**config.mk**
```make
export PLATFORM = ihp-sg13g2
export DESIGN_NAME = nibble_serial_adder_flat
export DESIGN_NICKNAME = d
export VERILOG_FILES = /design/src/rtl/alu_pkg.sv /design/src/rtl/nibble_serial_adder_if.sv /design/src/rtl/nibble_add4.sv /design/src/rtl/nibble_serial_adder.sv /design/src/flat_wrapper.sv
export SDC_FILE = /design/constraint.sdc
export NUM_CORES = 1
export LEC_CHECK = 0
export ABC_AREA = 1
export BUFFER_PORTS_ARGS = -buffer_cell sg13g2_buf_2
export CAP_MARGIN = 15
export CORE_ASPECT_RATIO = 1.75
export CORE_MARGIN = 24
export CORE_UTILIZATION = 37
export CTS_BUF_LIST = sg13g2_buf_4 sg13g2_buf_8 sg13g2_buf_16
export CTS_CLUSTER_SIZE = 6
export DETAILED_ROUTE_END_ITERATION = 7
export SLEW_MARGIN = 0
export SYNTH_ARGS = -nofsm -noshare
export SYNTH_HDL_FRONTEND = slang
export SYNTH_SLANG_ARGS = --single-unit
```
**constraint.sdc**
```tcl
create_clock -name clk -period 2.2 [get_ports clk]
set_input_delay 0.55 -clock clk [delete_from_list [all_inputs] [get_ports clk]]
set_output_delay 0.55 -clock clk [all_outputs]
set_load 0.05 [all_outputs]
```
**src/rtl/alu_pkg.sv**
```systemverilog
// Shared definitions for the nibble-serial adder/subtractor:
// datapath slice width and FSM state encoding.
package alu_pkg;

  localparam int NIBBLE_W = 4;

  typedef enum logic [1:0] {
    IDLE = 2'd0,
    RUN  = 2'd1,
    DONE = 2'd2
  } state_t;

endpackage

```
**src/rtl/nibble_serial_adder_if.sv**
```systemverilog
// Operand/result bus of the nibble-serial adder.
// Optional macro ALU_CARRY_IN_EN adds the cin request field.
//
// Handshake: a request transfers on a rising edge where in_valid && in_ready;
// a result transfers on a rising edge where out_valid && out_ready. A valid
// side never depends combinationally on the matching ready, and the producer
// of out_valid holds result and flags stable until that transfer edge.
interface nibble_serial_adder_if #(
  parameter int NIBBLES = 4
);
  localparam int W = 4 * NIBBLES;

  logic         in_valid;
  logic         in_ready;
  logic [W-1:0] op_a;
  logic [W-1:0] op_b;
  logic         sub;
`ifdef ALU_CARRY_IN_EN
  logic         cin;
`endif
  logic         out_valid;
  logic         out_ready;
  logic [W-1:0] result;
  logic         carry_out;
  logic         overflow;
  logic         zero;

`ifdef ALU_CARRY_IN_EN
  modport master (
    output in_valid, op_a, op_b, sub, cin, out_ready,
    input  in_ready, out_valid, result, carry_out, overflow, zero
  );
  modport slave (
    input  in_valid, op_a, op_b, sub, cin, out_ready,
    output in_ready, out_valid, result, carry_out, overflow, zero
  );
`else
  modport master (
    output in_valid, op_a, op_b, sub, out_ready,
    input  in_ready, out_valid, result, carry_out, overflow, zero
  );
  modport slave (
    input  in_valid, op_a, op_b, sub, out_ready,
    output in_ready, out_valid, result, carry_out, overflow, zero
  );
`endif

endinterface

```
**src/rtl/nibble_add4.sv**
```systemverilog
// Combinational 4-bit adder slice: {cout, sum} = a + b + cin.
module nibble_add4
  import alu_pkg::*;
(
  input  logic [NIBBLE_W-1:0] a,
  input  logic [NIBBLE_W-1:0] b,
  input  logic                cin,
  output logic [NIBBLE_W-1:0] sum,
  output logic                cout
);

  logic [NIBBLE_W:0] full;

  // One extra bit captures the carry out of the slice.
  assign full = {1'b0, a} + {1'b0, b} + {{NIBBLE_W{1'b0}}, cin};
  assign sum  = full[NIBBLE_W-1:0];
  assign cout = full[NIBBLE_W];

endmodule

```
**src/rtl/nibble_serial_adder.sv**
```systemverilog
// Multi-cycle W-bit adder/subtractor built from a single 4-bit slice,
// processing one nibble per clock, least significant nibble first.
// Optional macro ALU_CARRY_IN_EN: initial carry comes from bus.cin
// (SBC-style subtract) instead of being forced to the sub bit.
module nibble_serial_adder
  import alu_pkg::*;
#(
  parameter int NIBBLES = 4
) (
  input  logic                  clk,
  input  logic                  rst,
  nibble_serial_adder_if.slave  bus,
  output state_t                dbgState
);

  localparam int W     = NIBBLE_W * NIBBLES;
  localparam int IDX_W = (NIBBLES > 1) ? $clog2(NIBBLES) : 1;
  localparam logic [IDX_W-1:0] LAST_IDX = IDX_W'(NIBBLES - 1);

  state_t              state;
  state_t              nextState;
  logic [IDX_W-1:0]    idx;
  logic [W-1:0]        aReg;
  logic [W-1:0]        bEffReg;
  logic [W-1:0]        resultReg;
  logic [W-1:0]        resultNext;
  logic                carryReg;
  logic                carryOutReg;
  logic                overflowReg;
  logic                zeroReg;
  logic [NIBBLE_W-1:0] aNib;
  logic [NIBBLE_W-1:0] bNib;
  logic [NIBBLE_W-1:0] sumNib;
  logic                coutNib;
  logic                accept;
  logic                lastStep;
  logic                initCarry;
  logic [W-1:0]        bEffIn;

  // Requests are only taken in IDLE, so accept does not need in_ready fed back.
  assign accept   = bus.in_valid && (state == IDLE);
  assign lastStep = (state == RUN) && (idx == LAST_IDX);
  assign bEffIn   = bus.sub ? ~bus.op_b : bus.op_b;

`ifdef ALU_CARRY_IN_EN
  assign initCarry = bus.cin;
`else
  assign initCarry = bus.sub;
`endif

  // Select the current nibble of each latched operand.
  assign aNib = aReg[NIBBLE_W*idx +: NIBBLE_W];
  assign bNib = bEffReg[NIBBLE_W*idx +: NIBBLE_W];

  nibble_add4 u_add (
    .a    (aNib),
    .b    (bNib),
    .cin  (carryReg),
    .sum  (sumNib),
    .cout (coutNib)
  );

  // Result with the current slice merged in; feeds both the register and the flags.
  always_comb begin
    resultNext = resultReg;
    resultNext[NIBBLE_W*idx +: NIBBLE_W] = sumNib;
  end

  // FSM state register.
  always_ff @(posedge clk) begin
    if (rst) state <= IDLE;
    else     state <= nextState;
  end

  // FSM next-state and handshake outputs.
  always_comb begin
    nextState     = state;
    bus.in_ready  = 1'b0;
    bus.out_valid = 1'b0;
    case (state)
      IDLE: begin
        bus.in_ready = 1'b1;
        if (bus.in_valid) nextState = RUN;
      end
      RUN: begin
        if (idx == LAST_IDX) nextState = DONE;
      end
      DONE: begin
        bus.out_valid = 1'b1;
        if (bus.out_ready) nextState = IDLE;
      end
      default: nextState = IDLE;
    endcase
  end

  // Operand latch, per-nibble accumulation, carry ripple and final flags.
  always_ff @(posedge clk) begin
    if (rst) begin
      idx         <= '0;
      aReg        <= '0;
      bEffReg     <= '0;
      resultReg   <= '0;
      carryReg    <= 1'b0;
      carryOutReg <= 1'b0;
      overflowReg <= 1'b0;
      zeroReg     <= 1'b0;
    end else if (accept) begin
      idx         <= '0;
      aReg        <= bus.op_a;
      bEffReg     <= bEffIn;
      resultReg   <= '0;
      carryReg    <= initCarry;
      carryOutReg <= 1'b0;
      overflowReg <= 1'b0;
      zeroReg     <= 1'b0;
    end else if (state == RUN) begin
      resultReg <= resultNext;
      carryReg  <= coutNib;
      idx       <= lastStep ? '0 : idx + 1'b1;
      if (lastStep) begin
        carryOutReg <= coutNib;
        overflowReg <= (aReg[W-1] == bEffReg[W-1]) && (resultNext[W-1] != aReg[W-1]);
        zeroReg     <= ~|resultNext;
      end
    end
  end

  assign bus.result    = resultReg;
  assign bus.carry_out = carryOutReg;
  assign bus.overflow  = overflowReg;
  assign bus.zero      = zeroReg;
  assign dbgState      = state;

endmodule
```
**src/flat_wrapper.sv**
```systemverilog
// flat-port wrapper written by rule: the top's interface ports become plain ports
module nibble_serial_adder_flat import alu_pkg::*;
#(
  parameter int NIBBLES = 4
)
  (clk, rst, dbgState, bus_in_valid, bus_op_a, bus_op_b, bus_sub, bus_out_ready, bus_in_ready, bus_out_valid, bus_result, bus_carry_out, bus_overflow, bus_zero);
  nibble_serial_adder_if #(.NIBBLES(NIBBLES)) bus_i ();
  input  logic clk;
  input  logic rst;
  output state_t dbgState;
  input wire logic [$bits(bus_i.in_valid)-1:0] bus_in_valid;
  input wire logic [$bits(bus_i.op_a)-1:0] bus_op_a;
  input wire logic [$bits(bus_i.op_b)-1:0] bus_op_b;
  input wire logic [$bits(bus_i.sub)-1:0] bus_sub;
  input wire logic [$bits(bus_i.out_ready)-1:0] bus_out_ready;
  output wire logic [$bits(bus_i.in_ready)-1:0] bus_in_ready;
  output wire logic [$bits(bus_i.out_valid)-1:0] bus_out_valid;
  output wire logic [$bits(bus_i.result)-1:0] bus_result;
  output wire logic [$bits(bus_i.carry_out)-1:0] bus_carry_out;
  output wire logic [$bits(bus_i.overflow)-1:0] bus_overflow;
  output wire logic [$bits(bus_i.zero)-1:0] bus_zero;
  assign bus_i.in_valid = bus_in_valid;
  assign bus_i.op_a = bus_op_a;
  assign bus_i.op_b = bus_op_b;
  assign bus_i.sub = bus_sub;
  assign bus_i.out_ready = bus_out_ready;
  assign bus_in_ready = bus_i.in_ready;
  assign bus_out_valid = bus_i.out_valid;
  assign bus_result = bus_i.result;
  assign bus_carry_out = bus_i.carry_out;
  assign bus_overflow = bus_i.overflow;
  assign bus_zero = bus_i.zero;
  nibble_serial_adder #(.NIBBLES(NIBBLES)) u_core (.clk(clk), .rst(rst), .bus(bus_i), .dbgState(dbgState));
endmodule
```
==> flow_summary_export.csv, run 1 <==
group,metric,value,unit
run_status,status,"finished clean",
setup_path,crit_arrival,2000,ps
cts,clkLatencyLatePin,180,ps
synth,ys_ff_latch,56,
setup_path,cp_cell_sequence,"nor2_2, buf_1, nand2_2, o21ai_1, nor2_2, xnor2_1, xnor2_1, a21oi_1, nor2_1, nand3_1, nor2_1, nand3_1, a21oi_1",
layout,antenna-diode-count,0,
routing,drt-total-wl,11.6,mm
global_route,grt_pass1_wl,17.9,mm
worst_hold_path,worstHoldPathType,"reg -> reg",
die,io_pins,60,
cts,clock_sinks,56,
power,power_frac_seq,0.640,
setup_path,cp-end-kind,"flop",
timing,rsz0062_at_grt,"false",
layout,fillerInstances,953,
layout,fin_cells,525,
die,initial_core_util,0.383,
cts,cts_tree,"done",
timing,period_needed,1950,ps
routing,drt_iter0_markers,124,
timing,worst_slew_pin_slew,259,ps
synth,yosysWarnings,1,
layout,multi_input_area,0.00240,mm²
power,sw_frac_of_total,0.196,
global_route,grt_max_degree,9,
timing,fin_crit_sh,0.884,
cts,clk_pin_slew,30,ps
power,p_total,2.32,mW
synth,synth_cells,392,
routing,drtAntennaViolNets,0,
routing,route.vias.total,2770,
global_route,grt_pass1_vias,2806,
power,power.density,340,mW/mm²
timing,setup_viol,0,
routing,dr.pass1.iters,4,
cts,cts_root_buf,"buf_8",
die,coreArea,0.0149,mm²
synth,syn_area,0.00569,mm²
routing,routed_via_density,5.28,
layout,area_delta_synth_final,19.7,%
cts,clock_path_buffers,2,
setup_path,r2r_setup_slack,250,ps
die,fp-row-count,42,
timing,fin_worst_skew,2.56,ps
power,pwr-share-clk,0.229,
cts,cts_setup_buffers,0,
timing,setup-tns-final,0,ps
synth,synth_area_per_cell,14.5,µm²
layout,nets,564,
setup_path,timing.rr.start,"u_core.idx[0]",
timing,slew_violations,0,
power,ir_worst_vdd,4.14,mV
die,die_x,142,µm
setup_path,cp_max_fo,8,
cts,postCtsHoldBufs,0,
layout,seq_area,0.00274,mm²
synth,synth_comb_area_leader,"simple AND/OR/NAND/NOR gates",
die,n_tap_cell,0,
place,dp.cells,516,
place,gp_congestion,0.513,
cts,htree_levels,3,
synth,synth_compound_area_frac,0.180,
setup_path,critPathLaunchType,"flop",
synth,synth_cell_types,24,
routing,routedWlPerCell,22.1,µm
timing,slew-limit-headroom,0.897,
power,internal-power,1.86,mW
worst_hold_path,worstHoldStart,"u_core.bEffReg[13]",
routing,drc_errors,0,
synth,yosysSeqAreaShare,0.482,
synth,synth.area.mux_share,0,
setup_path,path_class,"reg -> reg",
synth,synth-simple-area-share,0.188,
layout,drive_above_1_share,0.166,
power,switchingPower,0.454,mW
cts,numCtsBuffers,9,
global_route,antenna_found_initial,0,
global_route,gr-total-overflow,0,
synth,synth_xor_xnor_area_share,0.0536,
job,maxCapViolations,0,
setup_path,crit_start,"u_core.idx[0]",
timing,timing.fmax,514,MHz
timing,finalHoldViolations,0,
setup_path,path_buf_inv,1,
power,comb_power_share,0.130,
setup_path,cp_slowest_cell,"xnor2_1",
setup_path,worstPathRequired,2250,ps
cts,post_cts_resize_count,0,
global_route,grt.total_usage,0.0542,
power,p_leak,520,nW
place,dp_hpwl,9.68,mm
die,die_area,0.0300,mm²
place,place.port_buffers,59,
die,die_h,212,µm
setup_path,critPathTopFamily,"simple AND/OR/NAND/NOR gates",
timing,hold_ws,289,ps
timing,fanout_violations,0,
setup_path,slowest_delay,270,ps
-- worst min-delay path, cell delays in order, from the launching register on --
cell      delay, ps
dfrbpq_1        180
inv_1            30
a21oi_1          50
-- worst paths after layout --
path | endpoint | cells after the start
setup / recovery | u_core.bus.zero | 13
setup reg to reg | u_core.bus.zero | 13
hold reg to reg | u_core.bEffReg[13] | 2
hold / removal | u_core.bEffReg[13] | 2
-- cells by family (layout without fill, tap and decap cells) --
family,after synthesis,after routing
buf+inv,72,150
compound gates,110,110
flops,56,56
simple gates,132,132
other cells,1,56
xor+xnor,21,21
-- power by group through the flow --
stage	combinational (mW)	clock [mW]	sequential, mW
after floorplan	0.200	0	1.51
after global placement	0.295	0	1.50
after detailed placement	0.301	0	1.50
after CTS	0.302	0.546	1.48
after global routing	0.340	0.580	1.49
final	0.302	0.531	1.48
-- through the flow --
| stage | util | worst slack (ps) | area, µm² |
|---|---|---|---|
| 6_report | 0.458 | 255 | 6810 |
| 5_1_grt | 0.458 | 73.0 | 6810 |
| 4_1_cts | 0.458 | 245 | 6810 |
| 3_5_place_dp | 0.444 | 263 | 6600 |
| 3_3_place_gp | 0.444 | 335 | 6600 |
| 2_1_floorplan | - | 667 | 6090 |
-- per-layer routing --
metal   GRT usage  wire [µm]  up-vias  share of wire
Metal1          -          -     1530              -
Metal2      0.148       6400     1176           0.55
Metal3     0.0753       4660       64           0.40
Metal4    0.00152        526        0          0.045
Metal5          0          0        -              0
-- sequential cells by signal, indices dropped and copies added (netlist names) --
name	flops
u_core.carryReg	1
u_core.idx	2
u_core.dbgState	2
u_core.aReg	16
u_core.bus.zero	1
u_core.bus.overflow	1
u_core.bus.result	16
u_core.bus.carry_out	1
u_core.bEffReg	16
-- cell usage after synthesis, drive strengths merged --
library cell,number,area share
nand2,74,0.10
o21ai,58,0.093
dfrbpq,56,0.48
inv,55,0.056
a21oi,46,0.074
nor2,24,0.033
nand3,23,0.037
buf,17,0.039
xor2,17,0.043
nand2b,6,0.0096
a22oi,4,0.0076
nor3,4,0.0064
xnor2,4,0.010
a221oi,2,0.0051
or2,1,0.0016
tiehi,1,0.0013
-- final cells by class --
| type | count | share of cell area |
|---|---|---|
| sequential | 56 | 0.403 |
| multi-input combinational | 263 | 0.352 |
| tie | 56 | 0.0597 |
| inverter | 55 | 0.0466 |
| timing repair buffer | 86 | 0.107 |
| clock buffer | 9 | 0.0312 |
-- cells in the final DEF (no fill, tap or decap) --
| master | synthesis | routed |
|---|---|---|
| nand2_1 | 64 | 64 |
| buf_2 | 0 | 59 |
| o21ai_1 | 58 | 58 |
| dfrbpq_1 | 56 | 56 |
| tiehi | 1 | 56 |
| inv_1 | 51 | 51 |
| a21oi_1 | 45 | 45 |
| buf_1 | 13 | 27 |
| nand3_1 | 23 | 23 |
| nor2_1 | 20 | 20 |
| xor2_1 | 17 | 17 |
| nand2_2 | 10 | 10 |
| buf_8 | 1 | 9 |
| nand2b_1 | 6 | 6 |
| xnor2_1 | 4 | 4 |
| nor2_2 | 4 | 4 |
| a22oi_1 | 4 | 4 |
| nor3_1 | 4 | 4 |
| inv_4 | 3 | 3 |
| a221oi_1 | 2 | 2 |
| inv_2 | 1 | 1 |
| a21oi_2 | 1 | 1 |
| or2_1 | 1 | 1 |
Note: power is estimated with default switching activity, not from simulation.
==> run 2, diff against run 1 <==
Settings changed: SETUP_SLACK_MARGIN set to 0.5.
==> run 2 against run 1 <==
  * Sequential power about the same
  * Cell count is 3.0% higher
  * Largest power group unchanged
  * Sequential cell count is the same
  * Register-to-register slack improved by 240 ps
==> flow_summary_export.csv, run 2 (synthesized netlist as in run 1, its figures left out) <==
group,metric,value,unit
routing,drt-metal2-wl,6.74,mm
cts,htree_levels,3,
setup_path,cp_max_fo,6,
global_route,grt_pass1_wl,18.1,mm
layout,drive_above_1_share,0.207,
timing,setup_slack,495,ps
routing,routedWlPerCell,22.0,µm
cts,cts_tree,"done",
timing,setup-tns-final,0,ps
die,fp-row-count,42,
setup_path,crit_arrival,1760,ps
timing,setup_viol,0,
cts,clock_path_buffers,2,
die,coreArea,0.0149,mm²
routing,drtAntennaViolNets,0,
routing,route.vias.total,2897,
power,ir_worst_vdd,4.14,mV
timing,slew_violations,0,
global_route,antenna_found_initial,0,
die,die_area,0.0300,mm²
global_route,gr-total-overflow,0,
place,dp.cells,516,
layout,mostFrequentLayoutCell,"buf_2",
die,initial_core_util,0.383,
cts,clkLatencyLatePin,180,ps
timing,rsz0062_at_grt,"true",
setup_path,worstPathRequired,2250,ps
timing,fin_crit_sh,0.775,
power,p_total,2.34,mW
timing,finalHoldViolations,0,
place,dp_hpwl,9.68,mm
die,io_pins,60,
power,power.density,332,mW/mm²
worst_hold_path,worstHoldStart,"u_core.bEffReg[2]",
global_route,grt_pass1_vias,2842,
routing,wl_metal4,530,µm
setup_path,critPathLaunchType,"flop",
setup_path,timing.rr.start,"u_core.idx[0]",
worst_hold_path,worstHoldPathType,"reg -> reg",
routing,dr.pass1.iters,4,
die,n_tap_cell,0,
place,place.port_buffers,59,
layout,antenna-diode-count,0,
timing,worst_slew_pin_slew,266,ps
run_status,status,"finished clean",
timing,period_needed,1710,ps
place,gp_congestion,0.513,
routing,routed_via_density,5.35,
routing,drt-total-wl,11.9,mm
place,pre_cts_slack,263,ps
die,die_h,212,µm
layout,fin_cells,541,
cts,clk_pin_slew,30,ps
layout,post-route-util,0.474,
cts,numCtsBuffers,9,
cts,cts_root_buf,"buf_8",
die,die_x,142,µm
global_route,grt_max_degree,9,
cts,postCtsHoldBufs,0,
layout,mostFrequentLayoutCells,"buf_2 (63), o21ai_1 (58), nand2_1 (56), tiehi (56), dfrbpq_1 (54)",
global_route,grt.total_usage,0.0549,
timing,fanout_violations,0,
setup_path,cp-end-kind,"flop",
power,p_leak,511,nW
setup_path,path_class,"reg -> reg",
setup_path,crit_start,"u_core.idx[0]",
timing,slew-limit-headroom,0.894,
timing,timing.fmax,586,MHz
job,maxCapViolations,0,
routing,wl_metal3,4.64,mm
routing,drt_iter0_markers,119,
layout,area_delta_synth_final,23.8,%
layout,nets,580,
routing,drc_errors,0,
timing,fin_worst_skew,2.00,ps
cts,clock_sinks,56,
## run 2: cell count changes in the layout (fill, tap and decap cells not counted), sizes merged
cell / change
buf: +16
## run 2: final timing paths
path	end	slack, ps	depth (start not counted)
setup / recovery	u_core.bus.zero	490	14
hold / removal	u_core.bEffReg[2]	290	2
setup reg to reg	u_core.bus.zero	490	14
hold reg to reg	u_core.bEffReg[2]	290	2
## run 2: report_power, final
part | internal [mW] | switching [mW] | total, mW
Clock | 0.301 | 0.228 | 0.529
Combinational | 0.117 | 0.208 | 0.325
Sequential | 1.46 | 0.0260 | 1.48
Total | 1.88 | 0.462 | 2.34
## run 2: metrics by stage
stage | area, µm² | hold WS (ps)
floorplan | 6090 | 266
detailed placement | 6600 | 279
global route | 7040 | 305
global placement | 6600 | 280
CTS | 6930 | 289
finish | 7040 | 289
## run 2: what timing repair did
item / CTS / global route
gates resized for setup: 11 / 18
endpoints found under the setup margin: 8 / 8
setup buffers: 11 / 5
pin swaps: 10 / 14
cloned: 0 / 0
## run 2: cell type report
type | count | area, µm²
Inverter | 55 | 334
Sequential cell | 56 | 2750
Tie cell | 56 | 406
Fill cell | 937 | 7820
Multi-Input combinational cell | 263 | 2450
Clock buffer | 9 | 212
Timing Repair Buffer | 102 | 887
## run 2: worst max-delay path, stage by stage (launching register included)
cell and delay (ps):
dfrbpq_2 220, buf_1 90, nand2_2 100, o21ai_1 200, nor2_2 80, xnor2_1 140, o21ai_1 160, nand2_2 100
nand2_2 50, nand2_2 70, nand3_1 80, nand2_2 80, nor2_2 50, nand3_1 80, a21oi_1 70
## run 2: routing by layer
metal	global-route usage	vias to the layer above	share of wire
Metal4	0.00137	2	0.044
Metal3	0.0750	86	0.39
Metal1	-	1566	-
Metal2	0.152	1243	0.57
Metal5	0	-	0.00059
==> run 3, diff against run 2 <==
Clock period 2.2 ns to 1.5 ns, I/O delays scaled along.
==> run 3 against run 2 <==
  * The flow now finishes with violations (setup timing)
  * Sequential share of layout area down 5.5 points
  * Clock-buffer cell count unchanged
  * Critical path depth up 2
  * Utilization up 7.9 points
  * Setup slack worse by 670 ps
  * Critical path type unchanged
  * Largest cell class unchanged
  * Largest power group unchanged
==> flow_summary_export.csv, run 3 (synthesized netlist as in run 1, its figures left out) <==
group,metric,value,unit
run_status,status,"finished with violations",
run_status,violations,"setup timing",
power,power.density,449,mW/mm²
layout,fillerInstances,870,
routing,drc_errors,0,
die,die_h,212,µm
setup_path,timing.rr.end,"u_core.bus.zero",
die,coreArea,0.0149,mm²
job,maxCapViolations,0,
cts,clock_sinks,56,
setup_path,cp_cell_sequence,"buf_2, buf_4, nand3_1, nand2_2, nor2_2, nand2_2, a21oi_2, o21ai_1, nand2_2, nand3_1, buf_1, nand3_1, nand2_2, nor2_2, nand3_1, a21oi_1",
timing,fin_crit_sh,1.12,
timing,finalHoldViolations,0,
setup_path,path_class,"reg -> reg",
layout,drive_above_1_share,0.349,
cts,cts_root_buf,"buf_8",
cts,clock_path_buffers,2,
layout,mostFrequentLayoutCells,"buf_2 (78), buf_1 (65), o21ai_1 (58)",
place,pre_cts_slack,-176,ps
timing,hold_ws,291,ps
routing,wl_metal4,658,µm
place,dp_hpwl,10.2,mm
routing,wl_metal3,5.02,mm
routing,dr.pass1.iters,4,
cts,cts_tree,"done",
setup_path,r2r_setup_slack,-180,ps
cts,htree_levels,3,
setup_path,slowest_delay,210,ps
global_route,grt.total_usage,0.0606,
setup_path,worstPathRequired,1560,ps
layout,mostFrequentLayoutCell,"buf_2",
worst_hold_path,min_to,"u_core.aReg[0]",
power,p_leak,461,nW
routing,drt-total-wl,13.3,mm
setup_path,critPathTopFamily,"simple AND/OR/NAND/NOR gates",
timing,setup_slack,-177,ps
worst_hold_path,hold_path_depth,2,
place,gp_congestion,0.509,
place,place.port_buffers,59,
die,io_pins,60,
die,die_x,142,µm
setup_path,critPathLaunchType,"flop",
worst_hold_path,worstHoldStart,"u_core.aReg[0]",
cts,clk_pin_slew,30,ps
routing,drt-metal2-wl,7.59,mm
routing,drtAntennaViolNets,0,
setup_path,cp-end-kind,"flop",
layout,antenna-diode-count,0,
layout,area_delta_synth_final,44.5,%
cts,postCtsHoldBufs,0,
setup_path,reg2reg_depth,16,
timing,timing.fmax,596,MHz
cts,clkLatencyLatePin,190,ps
setup_path,cp_max_fo,5,
layout,nets,643,
timing,fanout_violations,0,
global_route,gr-total-overflow,0,
setup_path,cp_slowest_cell,"dfrbpq_2",
global_route,grt_pass1_wl,20.0,mm
timing,worst_slew_pin_slew,238,ps
setup_path,path_buf_inv,3,
routing,route.vias.total,3178,
power,ir_worst_vdd,7.19,mV
cts,numCtsBuffers,9,
setup_path,crit_arrival,1740,ps
die,initial_core_util,0.383,
global_route,antenna_found_initial,0,
setup_path,timing.rr.start,"u_core.idx[0]",
timing,rsz0062_at_grt,"true",
power,p_total,3.69,mW
timing,period_needed,1680,ps
global_route,grt_pass1_vias,3165,
timing,slew_violations,0,
die,n_tap_cell,0,
timing,slew-limit-headroom,0.905,
routing,routed_via_density,5.20,
timing,fin_worst_skew,4.37,ps
global_route,grt_max_degree,9,
routing,routedWlPerCell,21.7,µm
routing,drt_iter0_markers,158,
die,fp-row-count,42,
die,die_area,0.0300,mm²
worst_hold_path,worstHoldPathType,"reg -> reg",
timing,setup_viol,12,
## run 3: changes by cell type in the layout (fill, tap and decap cells not counted), sizes merged
| cell | change |
|---|---|
| buf | +63 |
| inv | +7 |
## run 3: worst reg2reg max path: cells and delay by family (launching register included)
family                 cells  stage delay, ps
and+or+nand+nor           10             770
buffers and inverters      3             280
DFF                        1             210
AOI/OAI and AO/OA          3             310
## run 3: per-layer routing
layer	up-vias	global-route usage	part of all wire
Metal5	-	0	0
Metal4	0	0.00396	0.050
Metal3	98	0.0838	0.38
Metal2	1377	0.163	0.57
Metal1	1703	-	-
## run 3: repair_timing
action | CTS | global route
endpoints found under the setup margin | 37 | 57
pin swaps | 25 | 34
setup buffers | 15 | 19
resized for setup | 54 | 80
## run 3: how the worst max path moves through the flow
stage	cells after the start	slack, ps	to	start
6_report	16	-180	u_core.bus.zero	u_core.idx[0]
4_1_cts	14	-160	u_core.bus.zero	u_core.idx[1]
3_3_place_gp	12	-140	u_core.bus.zero	u_core.idx[0]
3_5_place_dp	13	-180	u_core.bus.zero	u_core.idx[1]
5_1_grt	18	-300	u_core.bus.zero	u_core.idx[1]
2_1_floorplan	14	30	u_core.bus.zero	u_core.idx[0]
## run 3: final cells by class
class                      count  area (µm²)  share of cell area
sequential                    56        2750               0.335
multi-input combinational    263        2700               0.329
timing repair buffer         165        1770               0.215
tie                           56         406              0.0495
inverter                      55         343              0.0417
clock buffer                   9         212              0.0258
clock inverter                 7        38.1             0.00464
## run 3: metrics by stage
stage / TNS [ps] / instance area [µm²] / utilization / cells
finish: -1020 / 8220 / 0.553 / 611
global route: -2640 / 8220 / 0.553 / 611
CTS: -613 / 7560 / 0.509 / 592
detailed placement: -569 / 7000 / 0.471 / 561
global placement: -325 / 7000 / 0.471 / 561
floorplan: 0 / 6150 / - / 447
## run 3: power by group
part / switching [mW] / internal (mW) / total, mW
combinational: 0.382 / 0.307 / 0.689
sequential: 0.0415 / 2.14 / 2.18
clock: 0.369 / 0.456 / 0.825
total: 0.793 / 2.90 / 3.69
